<file path="src/rtl/vga_timing_gen_pkg.sv">
// Shared VGA timing defaults (640x480@60) and helpers for vga_timing_gen and its axis counters.
package vga_timing_gen_pkg;

  localparam int DEF_H_DISPLAY     = 640;
  localparam int DEF_H_FRONT_PORCH = 16;
  localparam int DEF_H_SYNC_PULSE  = 96;
  localparam int DEF_H_BACK_PORCH  = 48;
  localparam int DEF_V_DISPLAY     = 480;
  localparam int DEF_V_FRONT_PORCH = 10;
  localparam int DEF_V_SYNC_PULSE  = 2;
  localparam int DEF_V_BACK_PORCH  = 33;
  localparam int DEF_CNT_W         = 10;
  localparam int DEF_FRAME_CNT_W   = 8;
  localparam int DEF_TILE_SHIFT    = 4;

  function automatic int axis_total(input int display, input int fp, input int sync, input int bp);
    return display + fp + sync + bp;
  endfunction

endpackage

</file>
<file path="src/rtl/vga_axis_counter.sv">
// One timing axis: counts 0..TOTAL-1 on step, decodes active region and sync pulse.
module vga_axis_counter
  import vga_timing_gen_pkg::*;
#(
  parameter int   DISPLAY  = DEF_H_DISPLAY,
  parameter int   FP       = DEF_H_FRONT_PORCH,
  parameter int   SYNC     = DEF_H_SYNC_PULSE,
  parameter int   BP       = DEF_H_BACK_PORCH,
  parameter logic SYNC_POL = 1'b0,
  parameter int   CNT_W    = DEF_CNT_W
) (
  input  logic             clock_25,
  input  logic             reset,
  input  logic             step,
  output logic [CNT_W-1:0] cnt,
  output logic             wrap,
  output logic             active,
  output logic             sync
);

  localparam int TOTAL = axis_total(DISPLAY, FP, SYNC, BP);

  // One extra bit so the sync end bound may equal 2**CNT_W without overflow.
  localparam logic [CNT_W:0] LAST_X   = (CNT_W+1)'(TOTAL - 1);
  localparam logic [CNT_W:0] DISP_X   = (CNT_W+1)'(DISPLAY);
  localparam logic [CNT_W:0] SSTART_X = (CNT_W+1)'(DISPLAY + FP);
  localparam logic [CNT_W:0] SEND_X   = (CNT_W+1)'(DISPLAY + FP + SYNC);

  logic [CNT_W:0] cnt_x;
  logic           in_pulse;

  assign cnt_x    = {1'b0, cnt};
  assign wrap     = (cnt_x == LAST_X);
  assign active   = (cnt_x < DISP_X);
  assign in_pulse = (cnt_x >= SSTART_X) && (cnt_x < SEND_X);
  assign sync     = in_pulse ? SYNC_POL : ~SYNC_POL;

  always_ff @(posedge clock_25) begin
    if (!reset) begin
      cnt <= '0;
    end else if (step) begin
      cnt <= wrap ? '0 : cnt + 1'b1;
    end
  end

endmodule

</file>
<file path="src/rtl/vga_timing_gen.sv">
// Parametrised VGA timing generator with registered, mutually aligned outputs.
// Optional tile coordinates are built when VGA_TILE_COORD_EN is defined.
module vga_timing_gen
  import vga_timing_gen_pkg::*;
#(
  parameter int   H_DISPLAY     = DEF_H_DISPLAY,
  parameter int   H_FRONT_PORCH = DEF_H_FRONT_PORCH,
  parameter int   H_SYNC_PULSE  = DEF_H_SYNC_PULSE,
  parameter int   H_BACK_PORCH  = DEF_H_BACK_PORCH,
  parameter int   V_DISPLAY     = DEF_V_DISPLAY,
  parameter int   V_FRONT_PORCH = DEF_V_FRONT_PORCH,
  parameter int   V_SYNC_PULSE  = DEF_V_SYNC_PULSE,
  parameter int   V_BACK_PORCH  = DEF_V_BACK_PORCH,
  parameter logic HSYNC_POL     = 1'b0,
  parameter logic VSYNC_POL     = 1'b0,
  parameter int   CNT_W         = DEF_CNT_W,
  parameter int   FRAME_CNT_W   = DEF_FRAME_CNT_W,
  parameter int   TILE_SHIFT    = DEF_TILE_SHIFT
) (
  input  logic                   clock_25,
  input  logic                   reset,
  input  logic                   enable,
  output logic                   h_sync,
  output logic                   v_sync,
  output logic                   display_area,
  output logic [CNT_W-1:0]       X,
  output logic [CNT_W-1:0]       Y,
  output logic                   line_start,
  output logic                   frame_tik,
  output logic [FRAME_CNT_W-1:0] frame_count
`ifdef VGA_TILE_COORD_EN
  ,
  output logic [CNT_W-TILE_SHIFT-1:0] tile_x,
  output logic [CNT_W-TILE_SHIFT-1:0] tile_y
`endif
);

  logic [CNT_W-1:0] h_cnt, v_cnt;
  logic h_wrap, h_active, h_sync_c;
  logic v_wrap_unused, v_active, v_sync_c;
  logic disp_c, line_c, tik_c;

  vga_axis_counter #(
    .DISPLAY(H_DISPLAY), .FP(H_FRONT_PORCH), .SYNC(H_SYNC_PULSE), .BP(H_BACK_PORCH),
    .SYNC_POL(HSYNC_POL), .CNT_W(CNT_W)
  ) u_h_axis (
    .clock_25(clock_25), .reset(reset), .step(enable),
    .cnt(h_cnt), .wrap(h_wrap), .active(h_active), .sync(h_sync_c)
  );

  vga_axis_counter #(
    .DISPLAY(V_DISPLAY), .FP(V_FRONT_PORCH), .SYNC(V_SYNC_PULSE), .BP(V_BACK_PORCH),
    .SYNC_POL(VSYNC_POL), .CNT_W(CNT_W)
  ) u_v_axis (
    .clock_25(clock_25), .reset(reset), .step(enable & h_wrap),
    .cnt(v_cnt), .wrap(v_wrap_unused), .active(v_active), .sync(v_sync_c)
  );

  assign disp_c = h_active & v_active;
  assign line_c = (h_cnt == '0);
  assign tik_c  = line_c && (v_cnt == CNT_W'(V_DISPLAY));

  // Output stage: decoded from the pre-increment counter state, so every output
  // describes the same pixel one cycle later.
  always_ff @(posedge clock_25) begin
    if (!reset) begin
      h_sync       <= ~HSYNC_POL;
      v_sync       <= ~VSYNC_POL;
      display_area <= 1'b0;
      X            <= '0;
      Y            <= '0;
      line_start   <= 1'b0;
      frame_tik    <= 1'b0;
      frame_count  <= '0;
    end else if (enable) begin
      h_sync       <= h_sync_c;
      v_sync       <= v_sync_c;
      display_area <= disp_c;
      X            <= disp_c ? h_cnt : '0;
      Y            <= disp_c ? v_cnt : '0;
      line_start   <= line_c;
      frame_tik    <= tik_c;
      if (tik_c) frame_count <= frame_count + 1'b1;
    end else begin
      line_start <= 1'b0;
      frame_tik  <= 1'b0;
    end
  end

`ifdef VGA_TILE_COORD_EN
  always_ff @(posedge clock_25) begin
    if (!reset) begin
      tile_x <= '0;
      tile_y <= '0;
    end else if (enable) begin
      tile_x <= disp_c ? h_cnt[CNT_W-1:TILE_SHIFT] : '0;
      tile_y <= disp_c ? v_cnt[CNT_W-1:TILE_SHIFT] : '0;
    end
  end
`endif

endmodule

</file>
<file path="config.mk">
export PLATFORM = ihp-sg13g2
export DESIGN_NAME = vga_timing_gen
export DESIGN_NICKNAME = d
export VERILOG_FILES = /design/src/rtl/vga_timing_gen_pkg.sv /design/src/rtl/vga_axis_counter.sv /design/src/rtl/vga_timing_gen.sv
export SDC_FILE = /design/constraint.sdc
export NUM_CORES = 1
export LEC_CHECK = 0
export BUFFER_PORTS_ARGS = -buffer_cell sg13g2_buf_4
export CAP_MARGIN = 40
export CORE_MARGIN = 20
export CORE_UTILIZATION = 30
export DETAILED_ROUTE_END_ITERATION = 6
export PLACE_DENSITY = 0.59
export SKIP_LAST_GASP = 1
export SLEW_MARGIN = 0
export SYNTH_ARGS = -nofsm -noshare
export SYNTH_HDL_FRONTEND = slang
export SYNTH_HIERARCHICAL = 1
export SYNTH_SLANG_ARGS = --single-unit
export TNS_END_PERCENT = 30
</file>
<file path="constraint.sdc">
create_clock -name clock_25 -period 1.62 [get_ports clock_25]
set_input_delay 0.162 -clock clock_25 [delete_from_list [all_inputs] [get_ports clock_25]]
set_output_delay 0.162 -clock clock_25 [all_outputs]
set_load 0.01 [all_outputs]
</file>
; After elaboration in Yosys (flattened, before gate mapping)
; Cells that the tools add are included.
[totals]
output_inout_bits = 33
wordCells = 36
regBits = 53
in_bits = 3
[classes]
n_lt_le_gt_ge = 6
reduce_logical = 6
addsub = 3
n_bitwise = 2
n_eq_ne = 3
n_mux = 6
[ops]
columns = operator, n
row1 = $mux W10, 4
row2 = $add A10 B1 Y10 const B, 2
row3 = $eq A10 B10 Y1 const B, 2
row4 = $lt A10 B10 Y1 const B, 2
row5 = $lt A10 B9 Y1 const B, 2
row6 = $eq A10 B9 Y1 const B, 1
row7 = $ge A10 B10 Y1 const B, 1
row8 = $ge A10 B9 Y1 const B, 1
row9 = $logic_not A10 Y1, 1
row10 = $add A8 B1 Y8 const B, 1
row11 = $reduce_and A2 Y1, 2
row12 = $logic_and A1 B1 Y1, 3
row13 = $and A1 B1 Y1, 2
row14 = $mux W1, 2

; Depth between registers and ports, before layout
; Gate-level depths: netlist (run 1).
[logic_depth]
ltp_word = 3
ltp_mapped = 9

; Cells and area by module
; The synthesis (run 1) kept the hierarchy.
[by_module_without_submodules]
columns = module, area_per_inst_um2, n_inst, seq_area_each_um2, cells_per_inst
row1 = vga_timing_gen, 2768.0, 1, 1616.6, 152
row2 = vga_axis_counter at u_h_axis, 1039.7, 1, 489.9, 62
row3 = vga_axis_counter at u_v_axis, 972.5, 1, 489.9, 57

; Least setup slack after synthesis (run 1)
; OpenSTA, ideal clock, no wires.
[synth_timing]
path_type = flip-flop to flip-flop
startpoint = reg u_h_axis.cnt[6]
endpoint = reg u_v_axis.cnt[8]
arrival_time_ns = 1.242
period_less_slack_ns = 1.358
stages_incl_launch_ff = 10
setup_time_ns = 0.116
t_required_ns = 1.504
path_buffers = 1
slack_ns = 0.262
path_cell_list = dfrbpq_1 > nor3_1 > nand3_1 > nor2b_1 > and2_1 > nand4_1 > buf_4 > nor4_2 > xor2_1 > and2_1
[synth_via]
elab_chain_cells = 2
[synth_lines]
columns = item, line
row1 = start: declaration, vga_axis_counter.sv:15  ; output logic [CNT_W-1:0] cnt,
row2 = start signal: assignment, vga_axis_counter.sv:42  ; cnt <= wrap ? '0 : cnt + 1'b1;
row3 = $eq A10 B10 Y1, vga_axis_counter.sv:33  ; assign wrap = (cnt_x == LAST_X);
row4 = via h_wrap, vga_timing_gen.sv:39  ; logic h_wrap, h_active, h_sync_c;
row5 = $and A1 B1 Y1, vga_timing_gen.sv:55  ; .clock_25(clock_25), .reset(reset), .step(enable & h_wrap),
row6 = end signal: assignment, vga_axis_counter.sv:42
row7 = end: declaration, vga_axis_counter.sv:15
; The timed path passes the listed nets, and every way through them passes these cells.
; A chain may end at the register's enable or synchronous reset.

; Worst setup path in the final report (run 1)
[layout_timing]
startpoint = reg u_h_axis.cnt[1]
endpoint = reg u_v_axis.cnt[6]
; The elaborated chain is that of the path after synthesis.

==> results of run 1 <==
## layout by cell type (no fill, tap or decap), types with 2 or more instances in the layout
cell type,instances
nor2b_1,6
dfrbpq_1,53
xnor2_1,12
a22oi_1,20
inv_1,14
nand2_1,14
tiehi,53
nor3_1,12
buf_4,44
and3_1,2
o21ai_1,5
nor2_1,37
mux2_1,9
and4_1,3
nand4_1,11
nand2b_1,2
xor2_1,5
nand3_1,11
buf_1,22
a21oi_1,3
and2_1,24
nor4_1,4
nor4_2,2
or4_1,2
## metal layers
layer	GRT usage	up-vias	part of all wire	wire, µm
Metal4	0	0	0.017	142
Metal3	0.0760	38	0.48	4070
Metal5	0	-	0	0
Metal1	-	1132	-	-
Metal2	0.0984	917	0.50	4240
## sequential cells by signal, summed over array words and instances, names as in the netlist
signal,cells
frame_tik,1
X,10
v_sync,1
h_sync,1
Y,10
frame_count,8
line_start,1
display_area,1
u_h_axis/cnt,10
u_v_axis/cnt,10
## area by class of cell
| type | instances | area [µm²] | share of cell area |
|---|---|---|---|
| tie cells | 53 | 385 | 0.0663 |
| repair buffers | 58 | 677 | 0.117 |
| inverters | 11 | 59.9 | 0.0103 |
| clock inverters | 3 | 16.3 | 0.00282 |
| clock buffers | 9 | 131 | 0.0225 |
| multi-input cells | 189 | 1940 | 0.334 |
| flip-flops and latches | 53 | 2600 | 0.448 |
## path summary, 6_finish.rpt
path / end / from / cells after the start
max: u_v_axis/cnt[6] / u_h_axis/cnt[1] / 8
min: v_sync / reset / 2
max reg2reg: u_v_axis/cnt[6] / u_h_axis/cnt[1] / 8
min reg2reg: Y[2] / Y[2] / 2
## where the power goes
part | internal, W | switching (W) | total, W
Clock | 0.000211 | 0.000292 | 0.000503
Sequential | 0.00177 | 0.00000586 | 0.00178
Combinational | 0.0000282 | 0.0000639 | 0.0000921
## stage by stage
stage	util	setup WS, ns	hold slack (ns)
after detailed placement	0.372	0.0956	0.317
final	0.381	0.0930	0.0995
after global placement	0.372	0.141	0.317
after CTS	0.381	0.0746	0.0825
after global routing	0.381	0.0201	0.0691
after floorplan	-	0.262	0.249
## critical path, delay by kind of cell (launching register included)
family	cells	cell delay, ns
xor gates and xnor gates	1	0.14
buffers and inverters	1	0.14
DFF	1	0.25
and+or+nand+nor	6	0.89
==> key figures, run 1 <==
Critical path
  – Startpoint Class: flop
  – Crit path largest cell delay: 0.26 ns
  – FF-to-FF setup slack: 0.09 ns
  – Worst setup EP type: flop
  – Arr. time, crit path: 1.65 ns
  – WS Path Type: flop to flop
  – Worst EP required: 1.75 ns
  – Crit path max fanout: 7
  – CP Cell Sequence: and4_2 -> nor2b_1 -> and2_1 -> nand4_1 -> buf_2 -> nor3_1 -> xor2_1 -> and2_1
  – CP max-delay cell: and4_2
  – Most used cell, CP: and2_1

Floorplanning
  – I/O pin total: 36
  – Num rows: 32
  – Die footprint: 27600 µm²
  – Tap cell count: 0
  – Die W: 166 µm
  – CORE AREA: 15200 µm²
  – Die height: 166 µm
  – Initial core utilization: 0.314

GRT
  – Total Routing Usage GR: 0.0430
  – Initial antenna violation count: 0
  – Global-route wire length before repair: 13.5 mm
  – Vias in the first global route: 2143
  – Largest net degree at the start of global routing: 9
  – Gr ovfl total: 0

Clocking
  – Post-CTS Setup Bufs: 0
  – CTS resizes: 0
  – CTS buffer count: 9
  – Worst skew pair latency: 0.24 ns
  – CTS tree: built
  – CTS clock-pin slew for the worst setup and hold paths: 0.05 ns
  – Clock Root Buffer: buf_4
  – Max clock buf depth: 2
  – Post-CTS Hold Buffers: 0
  – Clock Sinks: 53
  – # H-tree levels: 3

Pwr
  – Worst IR Drop VDD: 0.00904 V
  – Leakage power: 610 nW
  – Power Dens Cells: 409 nW/µm²
  – Total Power: 0.00237 W

Timing
  – Max-fanout violation count: 0
  – Fin. Hold Viols: 0
  – Finish-stage setup viols: 0
  – Max-slew violations: 0
  – RSZ-0062 raised after global routing: no
  – Fin crit period: 1.53 ns
  – Rel. slew slack: 0.898
  – Highest Clock Rate: 655 MHz
  – Period utilisation layout: 0.943
  – Worst Skew: 0.00639 ns
  – Setup TNS: 0 ns
  – Worst-Margin Slew: 0.256 ns

Logic synthesis
  – Synthesis Warnings: 5
  – Mapped Area: 4770 µm²
  – Syn_area_per_cell: 17.7 µm²
  – Cells after Synth: 270

Hold path
  – Hold WC Path Type: input pin to flop

Layout
  – Fillers: 976
  – Cell area after layout: 5800 µm²
  – Fin cells: 376
  – Layout Nets: 378
  – N_diodes: 0
  – Share of layout cells above drive strength 1: 0.130
  – Area Growth Syn to Fin: 21.6%

Placed design
  – Routability cong.: 0.522
  – HPWL Detailed: 6.46 mm
  – Placed instance area: 5650 µm²
  – # port buffers: 35
  – DP Cell Count: 364

Detailed routing
  – Avg WL per Cell: 22.5 µm
  – Final WL: 8.45 mm
  – First-pass DRT Iterations: 4
  – Post-route ant nets: 0
  – Via density per instance: 5.55
  – DR iter-0 viols: 89
  – Drt drc: 0
  – Vias: 2087

Run
  – Maxcap violations: 0

Run status
  – Status: completed
Note: power is estimated with default switching activity, not from simulation.
==> run 2, diff against run 1 <==
- CTS_BUF_LIST: default -> sg13g2_buf_8
==> key figures, run 2 (synthesized netlist as in run 1, its figures left out) <==
Layout
  – Share of layout cells above drive strength 1: 0.130
  – Final Util: 0.387
  – Fin cells: 376
  – N_diodes: 0
  – Layout Nets: 378
  – Commonest cells after routing, fill and taps aside: dfrbpq_1 (53), tiehi (53), nor2_1 (37)
  – Fillers: 965
  – Area Growth Syn to Fin: 23.3%

GRT
  – Initial antenna violation count: 0
  – GR Util Metal2: 0.0994
  – Vias in the first global route: 2142
  – Metal3 global-route usage: 0.0768
  – Gr ovfl total: 0
  – Global-route wire length before repair: 13.5 mm
  – Largest net degree at the start of global routing: 9
  – Grt Metal4 use: 0
  – GRT busiest layer: Metal2
  – Total Routing Usage GR: 0.0435

Critical path
  – Worst EP required: 1.68 ns
  – Startpoint Class: flop
  – CP startpoint: u_h_axis/cnt[1]
  – End point of the critical path: u_v_axis/cnt[6]
  – R2R Path End: u_v_axis/cnt[6]
  – FF-to-FF setup slack: 0.1 ns
  – Arr. time, crit path: 1.59 ns
  – FF-to-FF path depth: 8
  – Worst setup EP type: flop
  – Worst r2r src: u_h_axis/cnt[1]
  – WS Path Type: flop to flop
  – Crit path max fanout: 7

Run
  – Maxcap violations: 0

Detailed routing
  – First-pass DRT Iterations: 4
  – Avg WL per Cell: 22.6 µm
  – Final WL: 8.50 mm
  – DR iter-0 viols: 119
  – Vias: 2076
  – Post-route ant nets: 0
  – Drt drc: 0
  – Via density per instance: 5.52

Clocking
  – Clock Sinks: 53
  – CTS tree: built
  – CTS buffer count: 9
  – Max clock buf depth: 2
  – CTS clock-pin slew for the worst setup and hold paths: 0.03 ns
  – # H-tree levels: 3
  – Post-CTS Setup Bufs: 0
  – Clock Root Buffer: buf_8
  – Worst skew pair latency: 0.18 ns
  – CTS resizes: 0
  – Post-CTS Hold Buffers: 0

Pwr
  – Worst IR Drop VDD: 0.0128 V
  – Power Dens Cells: 446 nW/µm²
  – Leakage power: 609 nW
  – Total Power: 0.00262 W

Timing
  – Fin. Hold Viols: 0
  – Max-slew violations: 0
  – Rel. slew slack: 0.899
  – Finish-stage setup viols: 0
  – RSZ-0062 raised after global routing: no
  – Worst-Margin Slew: 0.253 ns
  – Period utilisation layout: 0.939
  – Highest Clock Rate: 658 MHz
  – Max-fanout violation count: 0
  – Fin Hold WS: 0.155 ns
  – Setup TNS: 0 ns
  – Fin crit period: 1.52 ns
  – Worst Skew: 0.00174 ns

Floorplanning
  – Initial core utilization: 0.314
  – CORE AREA: 15200 µm²
  – Die footprint: 27600 µm²
  – I/O pin total: 36
  – Tap cell count: 0
  – Num rows: 32
  – Die height: 166 µm
  – Die W: 166 µm

Placed design
  – DP Cell Count: 364
  – HPWL Detailed: 6.46 mm
  – Routability cong.: 0.522
  – # port buffers: 35

Hold path
  – Hold Crit Depth: 2
  – Hold WC Path Type: input pin to flop

Run status
  – Status: completed
## run 2: changes by cell type in the layout (fill, tap and decap cells not counted)
cell,change
buf_8,+9
buf_4,-9
## run 2: final cells by class
class                      instances  area [µm²]  share of cell area
clock buffer                       9         212              0.0361
clock inverter                     3        16.3             0.00278
inverter                          11        59.9              0.0102
multi-input combinational        189        1940               0.329
sequential                        53        2600               0.441
tie                               53         385              0.0654
timing repair buffer              58         677               0.115
## run 2: per-stage QoR
stage / cell area [µm²] / setup WS, ns
after CTS: 5880 / 0.0772
after floorplan: 5130 / 0.262
after global placement: 5650 / 0.141
final: 5880 / 0.0993
after detailed placement: 5650 / 0.0956
after global routing: 5880 / 0.0271
## run 2: worst max-delay path, stage by stage (launching register included)
cell,delay (ns)
dfrbpq_1,0.24
and4_2,0.26
nor2b_1,0.13
and2_1,0.16
nand4_1,0.10
buf_2,0.14
nor3_1,0.14
xor2_1,0.14
and2_1,0.09
## run 2: report_power, final
group	switching [W]	internal, W	total [W]
combinational	0.0000635	0.0000281	0.0000917
sequential	0.00000616	0.00178	0.00179
clock	0.000327	0.000415	0.000742
total	0.000397	0.00222	0.00262
## run 2: routing by layer
metal	vias to the layer above	routed length [µm]
Metal4	0	170
Metal5	-	0
Metal3	42	4070
Metal1	1133	-
Metal2	901	4260
## run 2: worst min path at each step
stage,start,to,slack (ns)
2_1_floorplan,reset,u_v_axis/cnt[1],0.25
3_3_place_gp,Y[2],Y[2],0.32
3_5_place_dp,Y[2],Y[2],0.32
4_1_cts,reset,v_sync,0.15
5_1_grt,reset,v_sync,0.14
6_report,reset,v_sync,0.15
